File: src/rtl/adc_spi_multi_rx_pkg.sv
// Shared definitions for the multi-channel serial ADC receiver:
// FSM state encodings and default frame geometry.
package adc_spi_multi_rx_pkg;

  typedef enum logic [1:0] {
    ST_IDLE  = 2'd0,
    ST_SHIFT = 2'd1,
    ST_HOLD  = 2'd2,
    ST_QUIET = 2'd3
  } state_e;

  localparam int unsigned DEF_CHANNELS   = 2;
  localparam int unsigned DEF_FRAME_BITS = 16;
  localparam int unsigned DEF_DATA_BITS  = 12;
  localparam int unsigned DEF_CLK_DIV    = 2;
  localparam int unsigned DEF_QUIET_CYC  = 4;

  function automatic int unsigned max2(
    input int unsigned a,
    input int unsigned b
  );
    return (a > b) ? a : b;
  endfunction

endpackage

File: src/rtl/adc_spi_multi_rx_sclk_gen.sv
// sclk divider: toggles sclk every CLK_DIV clk cycles while enabled,
// parks sclk high otherwise; rise/fall flag the cycle ending in an edge.
module adc_sclk_gen #(
  parameter int unsigned CLK_DIV = 2
) (
  input  logic clk,
  input  logic rst,
  input  logic en,
  output logic sclk,
  output logic rise,
  output logic fall
);

  localparam int unsigned DW = (CLK_DIV > 1) ? $clog2(CLK_DIV) : 1;

  logic [DW-1:0] div_q, div_d;
  logic          sclk_q, sclk_d;
  logic          tick;

  always_comb begin
    tick   = en && (div_q == DW'(CLK_DIV - 1));
    div_d  = div_q;
    sclk_d = sclk_q;
    if (!en) begin
      div_d  = '0;
      sclk_d = 1'b1;
    end else if (tick) begin
      div_d  = '0;
      sclk_d = ~sclk_q;
    end else begin
      div_d  = div_q + 1'b1;
    end
  end

  always_ff @(posedge clk or negedge rst) begin
    if (!rst) begin
      div_q  <= '0;
      sclk_q <= 1'b1;
    end else begin
      div_q  <= div_d;
      sclk_q <= sclk_d;
    end
  end

  assign sclk = sclk_q;
  assign rise = tick & ~sclk_q;
  assign fall = tick & sclk_q;

endmodule

File: src/rtl/adc_spi_multi_rx.sv
// Multi-channel serial ADC front end sharing cs/sclk across CHANNELS ADCs.
// Define ADC_RX_AVG_EN to average every 4 frames before raising valid.
module adc_spi_multi_rx
  import adc_spi_multi_rx_pkg::*;
#(
  parameter int unsigned CHANNELS   = DEF_CHANNELS,
  parameter int unsigned FRAME_BITS = DEF_FRAME_BITS,
  parameter int unsigned DATA_BITS  = DEF_DATA_BITS,
  parameter int unsigned CLK_DIV    = DEF_CLK_DIV,
  parameter int unsigned QUIET_CYC  = DEF_QUIET_CYC
) (
  input  logic                          clk,
  input  logic                          rst,
  input  logic                          start,
  input  logic                          mode_cont,
  input  logic [CHANNELS-1:0]           sdata,
  output logic                          cs,
  output logic                          sclk,
  output logic [CHANNELS*DATA_BITS-1:0] data,
  output logic                          valid,
  output logic                          frame_err,
  output logic                          busy
);

  localparam int unsigned BW = $clog2(FRAME_BITS + 1);
  localparam int unsigned CW = $clog2(max2(CLK_DIV, QUIET_CYC) + 1);

  state_e                        state_q, state_d;
  logic                          cs_q, cs_d;
  logic                          busy_q, busy_d;
  logic                          valid_q, valid_d;
  logic                          ferr_q, ferr_d;
  logic [CHANNELS*DATA_BITS-1:0] data_q, data_d;
  logic [FRAME_BITS-1:0]         sr_q [CHANNELS];
  logic [FRAME_BITS-1:0]         sr_d [CHANNELS];
  logic [BW-1:0]                 bit_q, bit_d;
  logic [CW-1:0]                 cnt_q, cnt_d;

  logic [DATA_BITS-1:0] samp [CHANNELS];
  logic                 frame_bad;
  logic                 done;
  logic                 rise;
  logic                 fall;

`ifdef ADC_RX_AVG_EN
  localparam int unsigned AW = DATA_BITS + 2;

  logic [AW-1:0] acc_q [CHANNELS];
  logic [AW-1:0] acc_d [CHANNELS];
  logic [1:0]    fcnt_q, fcnt_d;
  logic          eacc_q, eacc_d;
  logic [AW-1:0] sum;
`endif

  adc_sclk_gen #(
    .CLK_DIV (CLK_DIV)
  ) u_sclk (
    .clk  (clk),
    .rst  (rst),
    .en   (state_q == ST_SHIFT),
    .sclk (sclk),
    .rise (rise),
    .fall (fall)
  );

  // Leading (non-data) bits of every channel must be zero.
  always_comb begin
    frame_bad = 1'b0;
    for (int k = 0; k < CHANNELS; k++) begin
      samp[k]   = sr_q[k][DATA_BITS-1:0];
      frame_bad = frame_bad | (|(sr_q[k] >> DATA_BITS));
    end
  end

  always_comb begin
    state_d = state_q;
    cs_d    = cs_q;
    busy_d  = busy_q;
    valid_d = 1'b0;
    ferr_d  = ferr_q;
    data_d  = data_q;
    sr_d    = sr_q;
    bit_d   = bit_q;
    cnt_d   = cnt_q;
    done    = 1'b0;

    unique case (state_q)
      ST_IDLE: begin
        if (start || mode_cont) begin
          state_d = ST_SHIFT;
          cs_d    = 1'b0;
          busy_d  = 1'b1;
          bit_d   = '0;
        end
      end
      ST_SHIFT: begin
        if (rise) begin
          for (int k = 0; k < CHANNELS; k++) begin
            sr_d[k] = {sr_q[k][FRAME_BITS-2:0], sdata[k]};
          end
          bit_d = bit_q + 1'b1;
          if (bit_q == BW'(FRAME_BITS - 1)) begin
            state_d = ST_HOLD;
            cnt_d   = '0;
          end
        end
      end
      ST_HOLD: begin
        if (cnt_q == CW'(CLK_DIV - 1)) begin
          state_d = ST_QUIET;
          cs_d    = 1'b1;
          cnt_d   = '0;
          done    = 1'b1;
        end else begin
          cnt_d = cnt_q + 1'b1;
        end
      end
      ST_QUIET: begin
        if (cnt_q == CW'(QUIET_CYC - 1)) begin
          state_d = ST_IDLE;
          busy_d  = 1'b0;
        end else begin
          cnt_d = cnt_q + 1'b1;
        end
      end
      default: state_d = ST_IDLE;
    endcase

`ifdef ADC_RX_AVG_EN
    acc_d  = acc_q;
    fcnt_d = fcnt_q;
    eacc_d = eacc_q;
    sum    = '0;
    if (done) begin
      if (fcnt_q == 2'd3) begin
        valid_d = 1'b1;
        ferr_d  = eacc_q | frame_bad;
        fcnt_d  = '0;
        eacc_d  = 1'b0;
        for (int k = 0; k < CHANNELS; k++) begin
          sum = acc_q[k] + AW'(samp[k]);
          data_d[k*DATA_BITS +: DATA_BITS] = DATA_BITS'(sum >> 2);
          acc_d[k] = '0;
        end
      end else begin
        fcnt_d = fcnt_q + 1'b1;
        eacc_d = eacc_q | frame_bad;
        for (int k = 0; k < CHANNELS; k++) begin
          acc_d[k] = acc_q[k] + AW'(samp[k]);
        end
      end
    end
`else
    if (done) begin
      valid_d = 1'b1;
      ferr_d  = frame_bad;
      for (int k = 0; k < CHANNELS; k++) begin
        data_d[k*DATA_BITS +: DATA_BITS] = samp[k];
      end
    end
`endif
  end

  always_ff @(posedge clk or negedge rst) begin
    if (!rst) begin
      state_q <= ST_IDLE;
      cs_q    <= 1'b1;
      busy_q  <= 1'b0;
      valid_q <= 1'b0;
      ferr_q  <= 1'b0;
      data_q  <= '0;
      bit_q   <= '0;
      cnt_q   <= '0;
      for (int k = 0; k < CHANNELS; k++) begin
        sr_q[k] <= '0;
      end
`ifdef ADC_RX_AVG_EN
      fcnt_q <= '0;
      eacc_q <= 1'b0;
      for (int k = 0; k < CHANNELS; k++) begin
        acc_q[k] <= '0;
      end
`endif
    end else begin
      state_q <= state_d;
      cs_q    <= cs_d;
      busy_q  <= busy_d;
      valid_q <= valid_d;
      ferr_q  <= ferr_d;
      data_q  <= data_d;
      bit_q   <= bit_d;
      cnt_q   <= cnt_d;
      sr_q    <= sr_d;
`ifdef ADC_RX_AVG_EN
      fcnt_q <= fcnt_d;
      eacc_q <= eacc_d;
      acc_q  <= acc_d;
`endif
    end
  end

  // sclk may only move while a frame is being shifted.
  a_fall_in_shift: assert property (
    @(posedge clk) disable iff (!rst) fall |-> state_q == ST_SHIFT
  );

  assign cs        = cs_q;
  assign busy      = busy_q;
  assign valid     = valid_q;
  assign frame_err = ferr_q;
  assign data      = data_q;

endmodule

File: config.mk
export PLATFORM = asap7
export DESIGN_NAME = adc_spi_multi_rx
export DESIGN_NICKNAME = d
export VERILOG_FILES = /design/src/rtl/adc_spi_multi_rx_pkg.sv /design/src/rtl/adc_spi_multi_rx_sclk_gen.sv /design/src/rtl/adc_spi_multi_rx.sv
export SDC_FILE = /design/constraint.sdc
export NUM_CORES = 1
export LEC_CHECK = 0
export ABC_AREA = 0
export BUFFER_PORTS_ARGS = -buffer_cell BUFx2_ASAP7_75t_R
export CAP_MARGIN = 20
export CORE_MARGIN = 1.2
export CORE_UTILIZATION = 53
export CORNER = TC
export DETAILED_ROUTE_END_ITERATION = 7
export GPL_ROUTABILITY_DRIVEN = 0
export GPL_TIMING_DRIVEN = 0
export PLACE_DENSITY_LB_ADDON = 0.08
export SLEW_MARGIN = 15
export SYNTH_ARGS = -nofsm -noshare
export SYNTH_HDL_FRONTEND = slang
export SYNTH_SLANG_ARGS = --single-unit
export TNS_END_PERCENT = 30
File: constraint.sdc
# times in ps, capacitances in fF
create_clock -name clk -period 260 [get_ports clk]
set_clock_uncertainty 20 [all_clocks]
set_input_delay 52 -clock clk [delete_from_list [all_inputs] [get_ports clk]]
set_output_delay 52 -clock clk [all_outputs]
set_load 10 [all_outputs]
# == Yosys cells after proc, flatten, opt, wreduce, memory -nomap -nowiden ==
# Cells that the tools add are included.
# totals
word_cells,73
output_inout_bits,29
regBits,72
inputBits,6
# classes
muxes,27
bitwise_logic,3
add_sub_neg,3
n_reduce_logical,15
eq_ne,13
# op_table
operator,count
$ne 2x2->1 const B,7
$mux 3,4
$mux 1,11
$mux 2,5
$mux 5,2
$pmux 5 s2,1
$pmux 3 s3,1
$reduce_and 3->1,3
$pmux 2 s4,1
$reduce_or 4->1,2
$reduce_bool 2->1,3
$add 5x1->5 const B,1
$eq 5x4->1 const B,1
$reduce_and 5->1,1
$eq 2x2->1 const B,2
$pmux 1 s2,2
$reduce_and 4->1,1
$add 3x1->3 const B,1
$eq 3x1->1 const B,1
$eq 3x2->1 const B,1
$reduce_bool 3->1,1
$eq 2x1->1 const B,1
$logic_not 2->1,1
$reduce_and 2->1,1
other kinds (6),6

# == Depth between registers and ports, before layout ==
# Gate-level depths: netlist of run 1.
# logic_depth
depth_word,5
mapped_depth,7

# == Hierarchy ==
# From an unflattened synthesis of run 1, not the netlist that was laid out.
# unflattened
hier_cells,295
area_unflattened_um2,47.298
# modules_own_cells
mod,area_per_inst_um2,cells_each,instances
adc_spi_multi_rx,45.825,285,1
adc_sclk_gen,1.473,10,1

# == Worst setup path after synthesis of run 1 ==
# No wires, ideal clock.
# synth_path
path_type,flip-flop to flip-flop
from,register u_sclk.sclk_q (netlist: u_sclk.sclk)
to,"register sr_q, in the netlist samp[10]"
synth_period_minus_slack_ps,281.4
setup_time_ps,24.5
n_path_buf,2
required_time_ps,215.5
stages_incl_launch_ff,6
setup_slack_ps,-21.4
t_arrival_ps,236.8
path_cell_list,DFFASRHQNx1 -> INVx1 -> OR4x1 -> BUFx2 -> BUFx3 -> AOI21x1
# synth_via
elab_chain_len,3
# synth_rtl
element,line_no,text
from (decl),adc_spi_multi_rx_sclk_gen.sv:17,"logic sclk_q, sclk_d;"
from (signal assigned),adc_spi_multi_rx_sclk_gen.sv:41,sclk_q <= sclk_d;
$not 1->1,adc_spi_multi_rx_sclk_gen.sv:46,assign rise = tick & ~sclk_q;
$and 1x1->1,adc_spi_multi_rx_sclk_gen.sv:46,
$reduce_and 2->1 (no source line),-,
to (signal assigned),adc_spi_multi_rx.sv:193,sr_q <= sr_d;
to (decl),adc_spi_multi_rx.sv:34,logic [FRAME_BITS-1:0] sr_q [CHANNELS];
# Every way passes these cells.
# A chain may end at the register's enable or synchronous reset.

# == Worst setup path in the final report of run 1 ==
# layout_path
from,register u_sclk.sclk_q (netlist: u_sclk.sclk)
to,output port sclk
# layout_lines
element,line_no,text
to (decl),adc_spi_multi_rx.sv:18,"output logic sclk,"
# No word-level cell between the ends.

==> results of run 1 <==
-- what timing repair did --
action | CTS | global route
endpoints found under the setup margin | 67 | 91
endpoints found under the hold margin | 2 | 1
gates resized for setup | 21 | 47
setup buffers | 7 | 3
pin swaps | 3 | 3
hold buffers | 4 | 1
-- metrics by stage --
stage | setup slack (ps) | TNS [ps] | area [µm²] | instances | util (%)
2_1_floorplan | 0.576 | 0 | 49.6 | 358 | -
3_3_place_gp | -8.51 | -236 | 54.0 | 460 | 63.4
3_5_place_dp | -11.5 | -323 | 54.0 | 460 | 63.4
4_1_cts | 0.377 | 0 | 57.1 | 487 | 66.9
5_1_grt | -8.45 | -15.0 | 58.5 | 491 | 68.6
6_report | 1.33 | 0 | 58.5 | 491 | 68.6
-- state kept, by name (all words and copies together), names as in the netlist --
signal and count:
state_q 2, u_sclk.div_q 1, frame_err 1, samp 24, bit_q 5, valid 1
u_sclk.sclk 1, cs 1, sr_q 8, cnt_q 3, data 24, busy 1
-- routing by layer --
layer / routed length (µm) / GRT usage (%) / part of all wire [%]
M7: 0 / 0 / 0
M6: 0 / 0 / 0
M5: 27 / 2.95 / 3.6
M4: 49 / 1.98 / 6.5
M3: 380 / 13.8 / 50
M2: 296 / 16.7 / 39
-- cell usage in the layout, fill, tap and decap left out, drive strengths merged --
cell type,instances
BUF,76
DFFASRHQN,72
TIEHI,72
INV,42
AND2,31
AOI21,30
NAND2,28
OA21,28
AO21,7
OAI21,6
NOR2,5
AND3,4
OR2,4
OA211,3
AO32,3
AND5,3
OR4,2
AND4,2
OR3,2
OR5,1
AO221,1
AOI22,1
-- worst register-to-register path: cells and delay by family, from the launching register on --
family	cells	stage delay (ps)
AOI/OAI and AO/OA	1	27
buffers and inverters	2	58
DFF	1	79
and+or+nand+nor	1	58
-- worst max path at each step --
stage | start | slack, ps | endpoint
floorplan | u_sclk.sclk$_DFFE_PN1P_ | 0.6 | samp[10]$_DFFE_PN0P_
finish | u_sclk.sclk$_DFFE_PN1P_ | 1 | sclk
global placement | state_q[1]$_DFFE_PN0P_ | -9 | data[10]$_DFFE_PN0P_
detailed placement | cnt_q[0]$_DFFE_PN0P_ | -11 | data[9]$_DFFE_PN0P_
CTS | state_q[0]$_DFFE_PN0P_ | 0.4 | samp[23]$_DFFE_PN0P_
global route | u_sclk.sclk$_DFFE_PN1P_ | -8 | sclk
-- cells in the mapped netlist --
cell type	instances	area share [%]
AND2x2	31	5.8
AOI21x1	30	7.5
BUFx3	9	1.7
NOR2x1	5	0.94
AO221x1	1	0.31
INVx1	37	3.5
OAI21x1	6	1.5
AO21x1	7	1.3
AND4x1	2	0.44
OA211x2	3	0.75
DFFASRHQNx1	72	59
AND5x2	1	0.63
AND5x1	2	0.50
OR4x1	2	0.44
OR3x1	2	0.38
BUFx2	6	0.94
TIEHIx1	1	0.094
OR5x1	1	0.25
NAND2x1	28	5.3
INVx2	1	0.13
OA21x2	28	6.2
AO32x1	3	0.75
OR2x2	4	0.75
AOI22x1	1	0.31
AND3x1	4	0.75
-- logic make-up after synthesis --
family                 count (synthesis)  synth area share (%)
buffers and inverters                 53                  6.25
AOI/OAI and AO/OA                     79                  18.7
DFF                                   72                  58.8
other                                  1                0.0942
and+or+nand+nor                       82                  16.2
-- power breakdown --
part,switching [µW],internal (µW)
Combinational,471,327
Sequential,97.1,495
Clock,124,92.0
Total,692,914
-- final cells by class --
| class | count | area share (%) |
|---|---|---|
| repair buffers | 49 | 7.35 |
| flip-flops and latches | 72 | 46.7 |
| inverters | 38 | 2.99 |
| clock inverters | 4 | 0.673 |
| clock buffers | 12 | 2.17 |
| tie cells | 72 | 5.39 |
| multi-input cells | 161 | 27.7 |
| plain buffers | 15 | 3.69 |
| well taps | 68 | 3.39 |
==> flow_summary.html, run 1 <==
<table>
<tr><th>Metric</th><th>Value</th></tr>
<tr><th colspan="2">Drt</th></tr>
<tr><td>Number of iterations in the first detailed-routing pass</td><td>3</td></tr>
<tr><td>Final wirelength</td><td>754 µm</td></tr>
<tr><td>Drt initial violations</td><td>88</td></tr>
<tr><td>Total via count after detailed routing</td><td>2,889</td></tr>
<tr><td>Remaining number of nets flagged by the antenna check after routing</td><td>0</td></tr>
<tr><td>Average vias per placed instance</td><td>5.88</td></tr>
<tr><td>Number of remaining DRC errors</td><td>0</td></tr>
<tr><td>Routed length per placed instance</td><td>1.54 µm</td></tr>
<tr><th colspan="2">Worst setup path</th></tr>
<tr><td>Capturing point of the worst reg2reg path</td><td>data[9]$_DFFE_PN0P_</td></tr>
<tr><td>Worst flop-to-flop path startpoint</td><td>cnt_q[0]$_DFFE_PN0P_</td></tr>
<tr><td>Buf+Inv Stages, Crit Path</td><td>2</td></tr>
<tr><td>CP endpoint kind</td><td>primary output</td></tr>
<tr><td>Signal arrival time at the worst endpoint</td><td>187 ps</td></tr>
<tr><td>Critical path type</td><td>flip-flop to primary output</td></tr>
<tr><td>Delay of the slowest cell on the worst path</td><td>77 ps</td></tr>
<tr><td>Cell with the largest stage delay on the worst path</td><td>DFFASRHQNx1</td></tr>
<tr><td>Cell-by-cell trace of the critical path</td><td>INVx3 &gt; BUFx6f</td></tr>
<tr><td>Register-to-register setup slack</td><td>2 ps</td></tr>
<tr><td>Reg2reg path depth</td><td>4</td></tr>
<tr><td>Maximum fanout along the worst path</td><td>4</td></tr>
<tr><td>Kind of start point of the critical path</td><td>flip-flop</td></tr>
<tr><td>Required time of the critical path</td><td>188 ps</td></tr>
<tr><td>Largest delay share family, worst path</td><td>flip-flops</td></tr>
<tr><td>Path length in cells of the critical path</td><td>2</td></tr>
<tr><th colspan="2">Clocking</th></tr>
<tr><td>Total CTS buffers</td><td>9</td></tr>
<tr><td>Number of clock sinks</td><td>72</td></tr>
<tr><td>Clock tree from TritonCTS</td><td>done</td></tr>
<tr><td>H-tree depth</td><td>3</td></tr>
<tr><td>Register clock-pin slew on the reported worst setup and hold paths</td><td>41 ps</td></tr>
<tr><td>Longest Clk Path Bufs</td><td>2</td></tr>
<tr><td>Root buffer selected by CTS</td><td>BUFx2</td></tr>
<tr><td>Worst skew pair latency</td><td>67 ps</td></tr>
<tr><th colspan="2">Synthesis</th></tr>
<tr><td>Number of synthesized register bits</td><td>72</td></tr>
<tr><td>Number of distinct library cell variants in the gate-level netlist after synthesis</td><td>25</td></tr>
<tr><td>Total of warnings raised by yosys</td><td>1</td></tr>
<tr><td>Cell count after synthesis</td><td>287</td></tr>
<tr><td>Sequential-to-total area share from yosys stat</td><td>58.8%</td></tr>
<tr><td>Area of the mapped netlist</td><td>46.4 µm²</td></tr>
<tr><td>Average instance area after synthesis</td><td>0.162 µm²</td></tr>
<tr><th colspan="2">Timing</th></tr>
<tr><td>Time the final worst path needs with I/O delays and setup</td><td>259 ps</td></tr>
<tr><td>Fraction of the cycle the final worst path needs</td><td>99.5%</td></tr>
<tr><td>WHS</td><td>8.42 ps</td></tr>
<tr><td>RSZ-0062 raised after global routing</td><td>true</td></tr>
<tr><td># setup viols final</td><td>0</td></tr>
<tr><td>Transition time at the pin with the least slew margin</td><td>229 ps</td></tr>
<tr><td>Number of pins with negative max-slew slack in the final report</td><td>0</td></tr>
<tr><td>Final Hold Vio Count</td><td>0</td></tr>
<tr><td>Slew Limit Headroom</td><td>28.3%</td></tr>
<tr><td>Fmax</td><td>3.87 GHz</td></tr>
<tr><th colspan="2">Global route</th></tr>
<tr><td>Global-route wire length before repair</td><td>1.29 mm</td></tr>
<tr><td>Congestion Overflow GR</td><td>0</td></tr>
<tr><td>Number of global-route vias before repair</td><td>2,793</td></tr>
<tr><td>All-layer global routing usage</td><td>7.17%</td></tr>
<tr><td>Maximum number of pins on one net before global-route repair</td><td>73</td></tr>
<tr><th colspan="2">Power</th></tr>
<tr><td>Max VDD drop</td><td>7070 µV</td></tr>
<tr><td>Power density normalized to cell area</td><td>27,500 nW/µm²</td></tr>
<tr><td>Total Power</td><td>1610 µW</td></tr>
<tr><td>Static leakage</td><td>0.0474 µW</td></tr>
<tr><th colspan="2">Place</th></tr>
<tr><td>Count of input and output buffers</td><td>34</td></tr>
<tr><td>Post-DP HPWL</td><td>516 µm</td></tr>
<tr><th colspan="2">Layout</th></tr>
<tr><td>Area used by sequential logic in the layout</td><td>27.3 µm²</td></tr>
<tr><td>Share of cells above drive strength 1</td><td>35.7%</td></tr>
<tr><td>Combined area of the multi-input logic cells</td><td>16.2 µm²</td></tr>
<tr><td>Number of inserted filler cells in the final layout</td><td>457</td></tr>
<tr><td>Layout Area Growth over Synthesis</td><td>26.0%</td></tr>
<tr><td>Layout net count</td><td>424</td></tr>
<tr><td>Antenna Diode Count</td><td>0</td></tr>
<tr><th colspan="2">Floorplanning</th></tr>
<tr><td>Vertical extent of the die</td><td>11.8 µm</td></tr>
<tr><td>Die area</td><td>138 µm²</td></tr>
<tr><td>Floorplan row count</td><td>34</td></tr>
<tr><td>Area of the core</td><td>85.3 µm²</td></tr>
<tr><td>Initial cell density of the core</td><td>54.4%</td></tr>
<tr><td>Horiz. Die Dim</td><td>11.8 µm</td></tr>
<tr><td>I/O Pins</td><td>35</td></tr>
<tr><th colspan="2">Min path</th></tr>
<tr><td>Tightest Hold Check Type</td><td>input port to async pin</td></tr>
<tr><th colspan="2">Run status</th></tr>
<tr><td>Status</td><td>completed</td></tr>
<tr><th colspan="2">Run</th></tr>
<tr><td>Max-cap violation count</td><td>0</td></tr>
</table>
(Power assumes the default switching activity.)
==> run 2, diff against run 1 <==
--- a/config.mk
+++ b/config.mk
@@ -9,12 +9,13 @@
 export BUFFER_PORTS_ARGS = -buffer_cell BUFx2_ASAP7_75t_R
 export CAP_MARGIN = 20
 export CORE_MARGIN = 1.2
-export CORE_UTILIZATION = 53
+export CORE_UTILIZATION = 63
 export CORNER = TC
 export DETAILED_ROUTE_END_ITERATION = 7
 export GPL_ROUTABILITY_DRIVEN = 0
 export GPL_TIMING_DRIVEN = 0
 export PLACE_DENSITY_LB_ADDON = 0.08
+export SETUP_SLACK_MARGIN = 50.0
 export SLEW_MARGIN = 15
 export SYNTH_ARGS = -nofsm -noshare
 export SYNTH_HDL_FRONTEND = slang
==> constraint.sdc (replaced) <==
# times in ps, capacitances in fF
create_clock -name clk -period 300 [get_ports clk]
set_clock_uncertainty 20 [all_clocks]
set_input_delay 60 -clock clk [delete_from_list [all_inputs] [get_ports clk]]
set_output_delay 60 -clock clk [all_outputs]
set_load 10 [all_outputs]
==> run 2 against run 1 <==
Compared with the run above: setup slack improved by 34 ps; sequential cell count did not move; critical path depth did not move; routed wire length rose by 10%; combinational power fell by 5.4%; first-iteration DRC count rose by 16%; critical path type unchanged; global-route usage rose by 1.2 points; clock power fell by 30%; sequential share of layout area fell by 1.4 points; die area fell by 13%.
==> flow_summary.html, run 2 (synthesis results as in run 1) <==
<table>
<tr><th>Metric</th><th>Value</th></tr>
<tr><th colspan="2">Worst setup path</th></tr>
<tr><td>Signal arrival time at the worst endpoint</td><td>185 ps</td></tr>
<tr><td>Maximum fanout along the worst path</td><td>3</td></tr>
<tr><td>Cell with the largest stage delay on the worst path</td><td>DFFASRHQNx1</td></tr>
<tr><td>Delay of the slowest cell on the worst path</td><td>76 ps</td></tr>
<tr><td>CP endpoint kind</td><td>primary output</td></tr>
<tr><td>Register-to-register setup slack</td><td>38 ps</td></tr>
<tr><td>Cell-by-cell trace of the critical path</td><td>INVx3 &gt; BUFx6f</td></tr>
<tr><td>Reg2reg path depth</td><td>4</td></tr>
<tr><td>Critical path type</td><td>flip-flop to primary output</td></tr>
<tr><td>Required time of the critical path</td><td>220 ps</td></tr>
<tr><td>Kind of start point of the critical path</td><td>flip-flop</td></tr>
<tr><th colspan="2">Timing</th></tr>
<tr><td>Final Hold Vio Count</td><td>0</td></tr>
<tr><td>Number of pins with negative max-slew slack in the final report</td><td>0</td></tr>
<tr><td>Slew Limit Headroom</td><td>29.3%</td></tr>
<tr><td>Sum Neg Setup Slack</td><td>0 ps</td></tr>
<tr><td>Fmax</td><td>3.78 GHz</td></tr>
<tr><td># setup viols final</td><td>0</td></tr>
<tr><td>Time the final worst path needs with I/O delays and setup</td><td>265 ps</td></tr>
<tr><td>RSZ-0062 raised after global routing</td><td>true</td></tr>
<tr><td>Setup ws final</td><td>35.3 ps</td></tr>
<tr><td>Fraction of the cycle the final worst path needs</td><td>88.2%</td></tr>
<tr><td>Transition time at the pin with the least slew margin</td><td>226 ps</td></tr>
<tr><th colspan="2">Drt</th></tr>
<tr><td>Routed length on M4</td><td>74 µm</td></tr>
<tr><td>Wire length the detailed router placed on M2</td><td>287 µm</td></tr>
<tr><td>Total via count after detailed routing</td><td>3,142</td></tr>
<tr><td>Topmost layer with routed signal wires</td><td>M5</td></tr>
<tr><td>Final wirelength</td><td>831 µm</td></tr>
<tr><td>Number of remaining DRC errors</td><td>0</td></tr>
<tr><td>Length of routed M3 wiring</td><td>450 µm</td></tr>
<tr><td>Drt initial violations</td><td>102</td></tr>
<tr><td>Routed length per placed instance</td><td>1.68 µm</td></tr>
<tr><td>Remaining number of nets flagged by the antenna check after routing</td><td>0</td></tr>
<tr><td>Number of iterations in the first detailed-routing pass</td><td>3</td></tr>
<tr><td>Average vias per placed instance</td><td>6.36</td></tr>
<tr><th colspan="2">Min path</th></tr>
<tr><td>Tightest Hold Check Type</td><td>input port to async pin</td></tr>
<tr><th colspan="2">Layout</th></tr>
<tr><td>Layout net count</td><td>433</td></tr>
<tr><td>Share of cells above drive strength 1</td><td>39.6%</td></tr>
<tr><td>Most used cells in the layout excluding fill and tap cells</td><td>DFFASRHQNx1, TIEHIx1, BUFx6f</td></tr>
<tr><td>Layout Cells excl Fill</td><td>494</td></tr>
<tr><td>Antenna Diode Count</td><td>0</td></tr>
<tr><td>Layout Area Growth over Synthesis</td><td>29.9%</td></tr>
<tr><th colspan="2">Clocking</th></tr>
<tr><td>Total CTS buffers</td><td>9</td></tr>
<tr><td>Root buffer selected by CTS</td><td>BUFx2</td></tr>
<tr><td>H-tree depth</td><td>3</td></tr>
<tr><td>Clock tree from TritonCTS</td><td>done</td></tr>
<tr><td>Register clock-pin slew on the reported worst setup and hold paths</td><td>39 ps</td></tr>
<tr><td>Longest Clk Path Bufs</td><td>2</td></tr>
<tr><td>Number of clock sinks</td><td>72</td></tr>
<tr><td>Worst skew pair latency</td><td>65 ps</td></tr>
<tr><th colspan="2">Global route</th></tr>
<tr><td>All-layer global routing usage</td><td>8.35%</td></tr>
<tr><td>Number of global-route vias before repair</td><td>2,865</td></tr>
<tr><td>Maximum number of pins on one net before global-route repair</td><td>73</td></tr>
<tr><td>Global-route wire length before repair</td><td>1.32 mm</td></tr>
<tr><td>Congestion Overflow GR</td><td>0</td></tr>
<tr><th colspan="2">Floorplanning</th></tr>
<tr><td>Vertical extent of the die</td><td>11.0 µm</td></tr>
<tr><td>I/O Pins</td><td>35</td></tr>
<tr><td>Area of the core</td><td>71.4 µm²</td></tr>
<tr><td>Floorplan row count</td><td>31</td></tr>
<tr><td>Horiz. Die Dim</td><td>11.0 µm</td></tr>
<tr><td>Die area</td><td>121 µm²</td></tr>
<tr><td>Initial cell density of the core</td><td>65.0%</td></tr>
<tr><th colspan="2">Run</th></tr>
<tr><td>Max-cap violation count</td><td>0</td></tr>
<tr><th colspan="2">Power</th></tr>
<tr><td>Max VDD drop</td><td>6510 µV</td></tr>
<tr><td>Power density normalized to cell area</td><td>23,700 nW/µm²</td></tr>
<tr><td>Total Power</td><td>1430 µW</td></tr>
<tr><td>Static leakage</td><td>0.0532 µW</td></tr>
<tr><th colspan="2">Run status</th></tr>
<tr><td>Status</td><td>completed</td></tr>
<tr><th colspan="2">Place</th></tr>
<tr><td>Worst setup slack after placement</td><td>34.2 ps</td></tr>
<tr><td>Post-DP HPWL</td><td>523 µm</td></tr>
<tr><td>Count of input and output buffers</td><td>34</td></tr>
<tr><td>Cell count after placement</td><td>454</td></tr>
</table>
==> run 2: cell count changes in the layout (fill, tap and decap cells not counted), sizes merged <==
cell  change
AND5      +1
BUF       +6
INV       +2
==> run 2: path summary, 6_finish.rpt <==
path,startpoint,end
max in group asynchronous,rst,u_sclk.sclk$_DFFE_PN1P_
worst max register to register,bit_q[1]$_DFFE_PN0P_,cnt_q[1]$_DFFE_PN0P_
worst min-delay path,rst,data[22]$_DFFE_PN0P_
worst min register to register,sr_q[31]$_DFFE_PN0P_,sr_q[31]$_DFFE_PN0P_
min in group clk,sdata[1],samp[0]$_DFFE_PN0P_
worst max-delay path,u_sclk.sclk$_DFFE_PN1P_,sclk
==> run 2: routing by layer <==
layer,vias up,global-route usage (%)
M6,0,0
M4,30,2.70
M2,1759,18.7
M1,1139,-
M3,214,17.2
M7,-,0
M5,0,2.42
==> run 2: area by class of cell <==
type,count,area [µm²]
Buffer,15,2.07
Clock buffer,10,0.729
Clock inverter,6,0.539
Fill cell,295,11.1
Inverter,38,1.91
Multi-Input combinational cell,162,16.5
Sequential cell,72,27.3
Tap cell,62,1.81
Tie cell,72,3.15
Timing Repair Buffer,57,6.33
==> run 2: worst max-delay path, delay by kind of cell, from the launching register on <==
kind                   cells  cell delay, ps
buffers and inverters      2              43
DFF                        1              76
==> run 2: timing repair <==
action / in CTS / in global routing
setup buffers: 9 / 9
setup endpoints to repair: 95 / 91
pin swaps: 2 / 1
gates resized for setup: 35 / 81
hold buffers: 2 / 1
hold endpoints to repair: 2 / 1
gates cloned: 3 / 0
==> run 2: where the power goes <==
part / total, µW / internal [µW] / switching (µW)
clock: 151 / 43.8 / 108
sequential: 523 / 430 / 93.7
combinational: 755 / 328 / 426
total: 1430 / 802 / 627
==> run 2: stage by stage <==
| step | utilization, % | hold slack [ps] | area, µm² |
|---|---|---|---|
| global placement | 75.5 | 36.8 | 53.9 |
| detailed placement | 75.6 | 37.2 | 54.0 |
| global route | 84.4 | 2.52 | 60.3 |
| finish | 84.4 | 1.80 | 60.3 |
| CTS | 80.6 | 2.62 | 57.6 |
| floorplan | - | 13.3 | 49.7 |
==> run 3, diff against run 2 <==
--- a/config.mk
+++ b/config.mk
@@ -15,7 +15,7 @@
 export GPL_ROUTABILITY_DRIVEN = 0
 export GPL_TIMING_DRIVEN = 0
 export PLACE_DENSITY_LB_ADDON = 0.08
-export SETUP_SLACK_MARGIN = 50.0
+export SETUP_SLACK_MARGIN = 15.0
 export SLEW_MARGIN = 15
 export SYNTH_ARGS = -nofsm -noshare
 export SYNTH_HDL_FRONTEND = slang
==> run 3 against run 2 <==
Compared with the run above: non-clock buffer count is 20 lower; register-to-register slack lost 12 ps; worst hold slack better by 6.5 ps; sequential share of layout area is 3.8 points higher; maximum frequency down 3.6%; combinational power is 19% lower; via count shrank 8.9%; global-route usage shrank 0.67 points; critical path depth is 3 higher; critical path type is now flip-flop to flip-flop; critical endpoint is now data[11]$_DFFE_PN0P_; largest cell class unchanged.
==> flow_summary.html, run 3 (synthesis results as in run 1) <==
<table>
<tr><th>Metric</th><th>Value</th></tr>
<tr><th colspan="2">Drt</th></tr>
<tr><td>Drt initial violations</td><td>63</td></tr>
<tr><td>Number of iterations in the first detailed-routing pass</td><td>4</td></tr>
<tr><td>Number of remaining DRC errors</td><td>0</td></tr>
<tr><td>Average vias per placed instance</td><td>6.06</td></tr>
<tr><td>Final wirelength</td><td>722 µm</td></tr>
<tr><td>Remaining number of nets flagged by the antenna check after routing</td><td>0</td></tr>
<tr><td>Total via count after detailed routing</td><td>2,861</td></tr>
<tr><td>Routed length per placed instance</td><td>1.53 µm</td></tr>
<tr><th colspan="2">Worst setup path</th></tr>
<tr><td>CP endpoint kind</td><td>flip-flop</td></tr>
<tr><td>Critical path type</td><td>flip-flop to flip-flop</td></tr>
<tr><td>Kind of start point of the critical path</td><td>flip-flop</td></tr>
<tr><td>Maximum fanout along the worst path</td><td>10</td></tr>
<tr><td>Signal arrival time at the worst endpoint</td><td>300 ps</td></tr>
<tr><td>Required time of the critical path</td><td>326 ps</td></tr>
<tr><th colspan="2">Global route</th></tr>
<tr><td>All-layer global routing usage</td><td>7.68%</td></tr>
<tr><td>Maximum number of pins on one net before global-route repair</td><td>73</td></tr>
<tr><td>Congestion Overflow GR</td><td>0</td></tr>
<tr><td>Number of global-route vias before repair</td><td>2,731</td></tr>
<tr><td>Global-route wire length before repair</td><td>1.23 mm</td></tr>
<tr><th colspan="2">Place</th></tr>
<tr><td>Count of input and output buffers</td><td>34</td></tr>
<tr><td>Post-DP HPWL</td><td>522 µm</td></tr>
<tr><th colspan="2">Timing</th></tr>
<tr><td>Number of pins with negative max-slew slack in the final report</td><td>0</td></tr>
<tr><td>Sum Neg Setup Slack</td><td>0 ps</td></tr>
<tr><td>Transition time at the pin with the least slew margin</td><td>216 ps</td></tr>
<tr><td># setup viols final</td><td>0</td></tr>
<tr><td>Time the final worst path needs with I/O delays and setup</td><td>275 ps</td></tr>
<tr><td>Slew Limit Headroom</td><td>32.6%</td></tr>
<tr><td>RSZ-0062 raised after global routing</td><td>false</td></tr>
<tr><td>Fmax</td><td>3.64 GHz</td></tr>
<tr><td>Fraction of the cycle the final worst path needs</td><td>91.6%</td></tr>
<tr><td>Final Hold Vio Count</td><td>0</td></tr>
<tr><th colspan="2">Clocking</th></tr>
<tr><td>Clock tree from TritonCTS</td><td>done</td></tr>
<tr><td>Register clock-pin slew on the reported worst setup and hold paths</td><td>34 ps</td></tr>
<tr><td>Number of clock sinks</td><td>72</td></tr>
<tr><td>Total CTS buffers</td><td>9</td></tr>
<tr><td>Root buffer selected by CTS</td><td>BUFx2</td></tr>
<tr><td>Worst skew pair latency</td><td>63 ps</td></tr>
<tr><td>H-tree depth</td><td>3</td></tr>
<tr><td>Longest Clk Path Bufs</td><td>2</td></tr>
<tr><th colspan="2">Run</th></tr>
<tr><td>Max-cap violation count</td><td>0</td></tr>
<tr><th colspan="2">Floorplanning</th></tr>
<tr><td>Die area</td><td>121 µm²</td></tr>
<tr><td>Vertical extent of the die</td><td>11.0 µm</td></tr>
<tr><td>Floorplan row count</td><td>31</td></tr>
<tr><td>Initial cell density of the core</td><td>65.0%</td></tr>
<tr><td>Horiz. Die Dim</td><td>11.0 µm</td></tr>
<tr><td>Area of the core</td><td>71.4 µm²</td></tr>
<tr><td>I/O Pins</td><td>35</td></tr>
<tr><th colspan="2">Layout</th></tr>
<tr><td>Share of cells above drive strength 1</td><td>32.9%</td></tr>
<tr><td>Layout Area Growth over Synthesis</td><td>19.9%</td></tr>
<tr><td>Layout net count</td><td>412</td></tr>
<tr><td>Most used cells in the layout excluding fill and tap cells</td><td>DFFASRHQNx1, TIEHIx1, BUFx2</td></tr>
<tr><td>Antenna Diode Count</td><td>0</td></tr>
<tr><td>Number of inserted filler cells in the final layout</td><td>354</td></tr>
<tr><th colspan="2">Run status</th></tr>
<tr><td>Status</td><td>completed</td></tr>
<tr><th colspan="2">Power</th></tr>
<tr><td>Power density normalized to cell area</td><td>23,200 nW/µm²</td></tr>
<tr><td>Max VDD drop</td><td>5760 µV</td></tr>
<tr><td>Static leakage</td><td>0.0409 µW</td></tr>
<tr><td>Total Power</td><td>1290 µW</td></tr>
<tr><th colspan="2">Min path</th></tr>
<tr><td>Tightest Hold Check Type</td><td>input port to flip-flop</td></tr>
</table>
run 3: cell types whose count changed in the layout (fill, tap and decap cells not counted), sizes merged:
cell | before | now
BUF | 82 | 66
AND5 | 4 | 3
INV | 44 | 39
run 3: stage by stage:
step	instances	utilization (%)	hold slack, ps	cell area (µm²)	worst slack, ps
after detailed placement	454	75.4	37.3	53.8	31.6
after global routing	472	78.0	1.39	55.7	14.6
after global placement	454	75.4	36.8	53.8	33.4
after CTS	471	77.8	6.69	55.6	20.1
after floorplan	358	-	13.3	49.5	18.6
final	472	78.0	8.31	55.7	25.3
run 3: critical path: stages (launching register included):
cell and delay [ps]:
DFFASRHQNx1 61, BUFx3 29, INVx2 20, AND5x2 52
BUFx2 43, OA21x2 30
run 3: area by class of cell:
cell class | instances | area (µm²) | area share [%]
Sequential cell | 72 | 27.3 | 49.0
Multi-Input combinational cell | 161 | 16.2 | 29.1
Tie cell | 72 | 3.15 | 5.66
Timing Repair Buffer | 37 | 2.77 | 4.98
Tap cell | 62 | 1.81 | 3.25
Inverter | 38 | 1.68 | 3.01
Clock buffer | 14 | 1.49 | 2.67
Buffer | 15 | 1.22 | 2.20
Clock inverter | 1 | 0.0875 | 0.157
run 3: worst paths after layout:
check                                       start                      end  slack (ps)  cells past startpoint
min in group asynchronous                     rst      data[2]$_DFFE_PN0P_          11                      1
hold reg to reg              sr_q[31]$_DFFE_PN0P_     sr_q[31]$_DFFE_PN0P_          36                      1
setup / recovery           state_q[1]$_DFFE_PN0P_     data[11]$_DFFE_PN0P_          25                      5
setup reg to reg           state_q[1]$_DFFE_PN0P_     data[11]$_DFFE_PN0P_          25                      5
max in group asynchronous                     rst  u_sclk.sclk$_DFFE_PN1P_         150                      1
hold / removal                           sdata[0]     samp[12]$_DFFE_PN0P_           8                      3
run 3: repair_timing:
item | 4_1_cts | 5_1_grt
endpoints found under the setup margin | 1 | 1
hold endpoints to repair | 2 | 0
gates resized for setup | 1 | 1
pin swaps | 0 | 0
setup buffers | 0 | 1
hold buffers | 2 | 0
run 3: layer usage:
metal / wire (µm) / share of wire, % / global-route usage (%) / vias to the layer above
M1: - / - / - / 1092
M2: 269 / 37 / 17.3 / 1584
M6: 0 / 0 / 0 / 0
M3: 368 / 51 / 15.3 / 155
M5: 21 / 2.9 / 2.69 / 0
M4: 63 / 8.7 / 2.50 / 30
M7: 0 / 0 / 0 / -
run 3: where the power goes:
part | switching [µW] | internal, µW | total (µW)
clock | 93.1 | 84.7 | 178
combinational | 390 | 221 | 611
sequential | 82.8 | 421 | 504
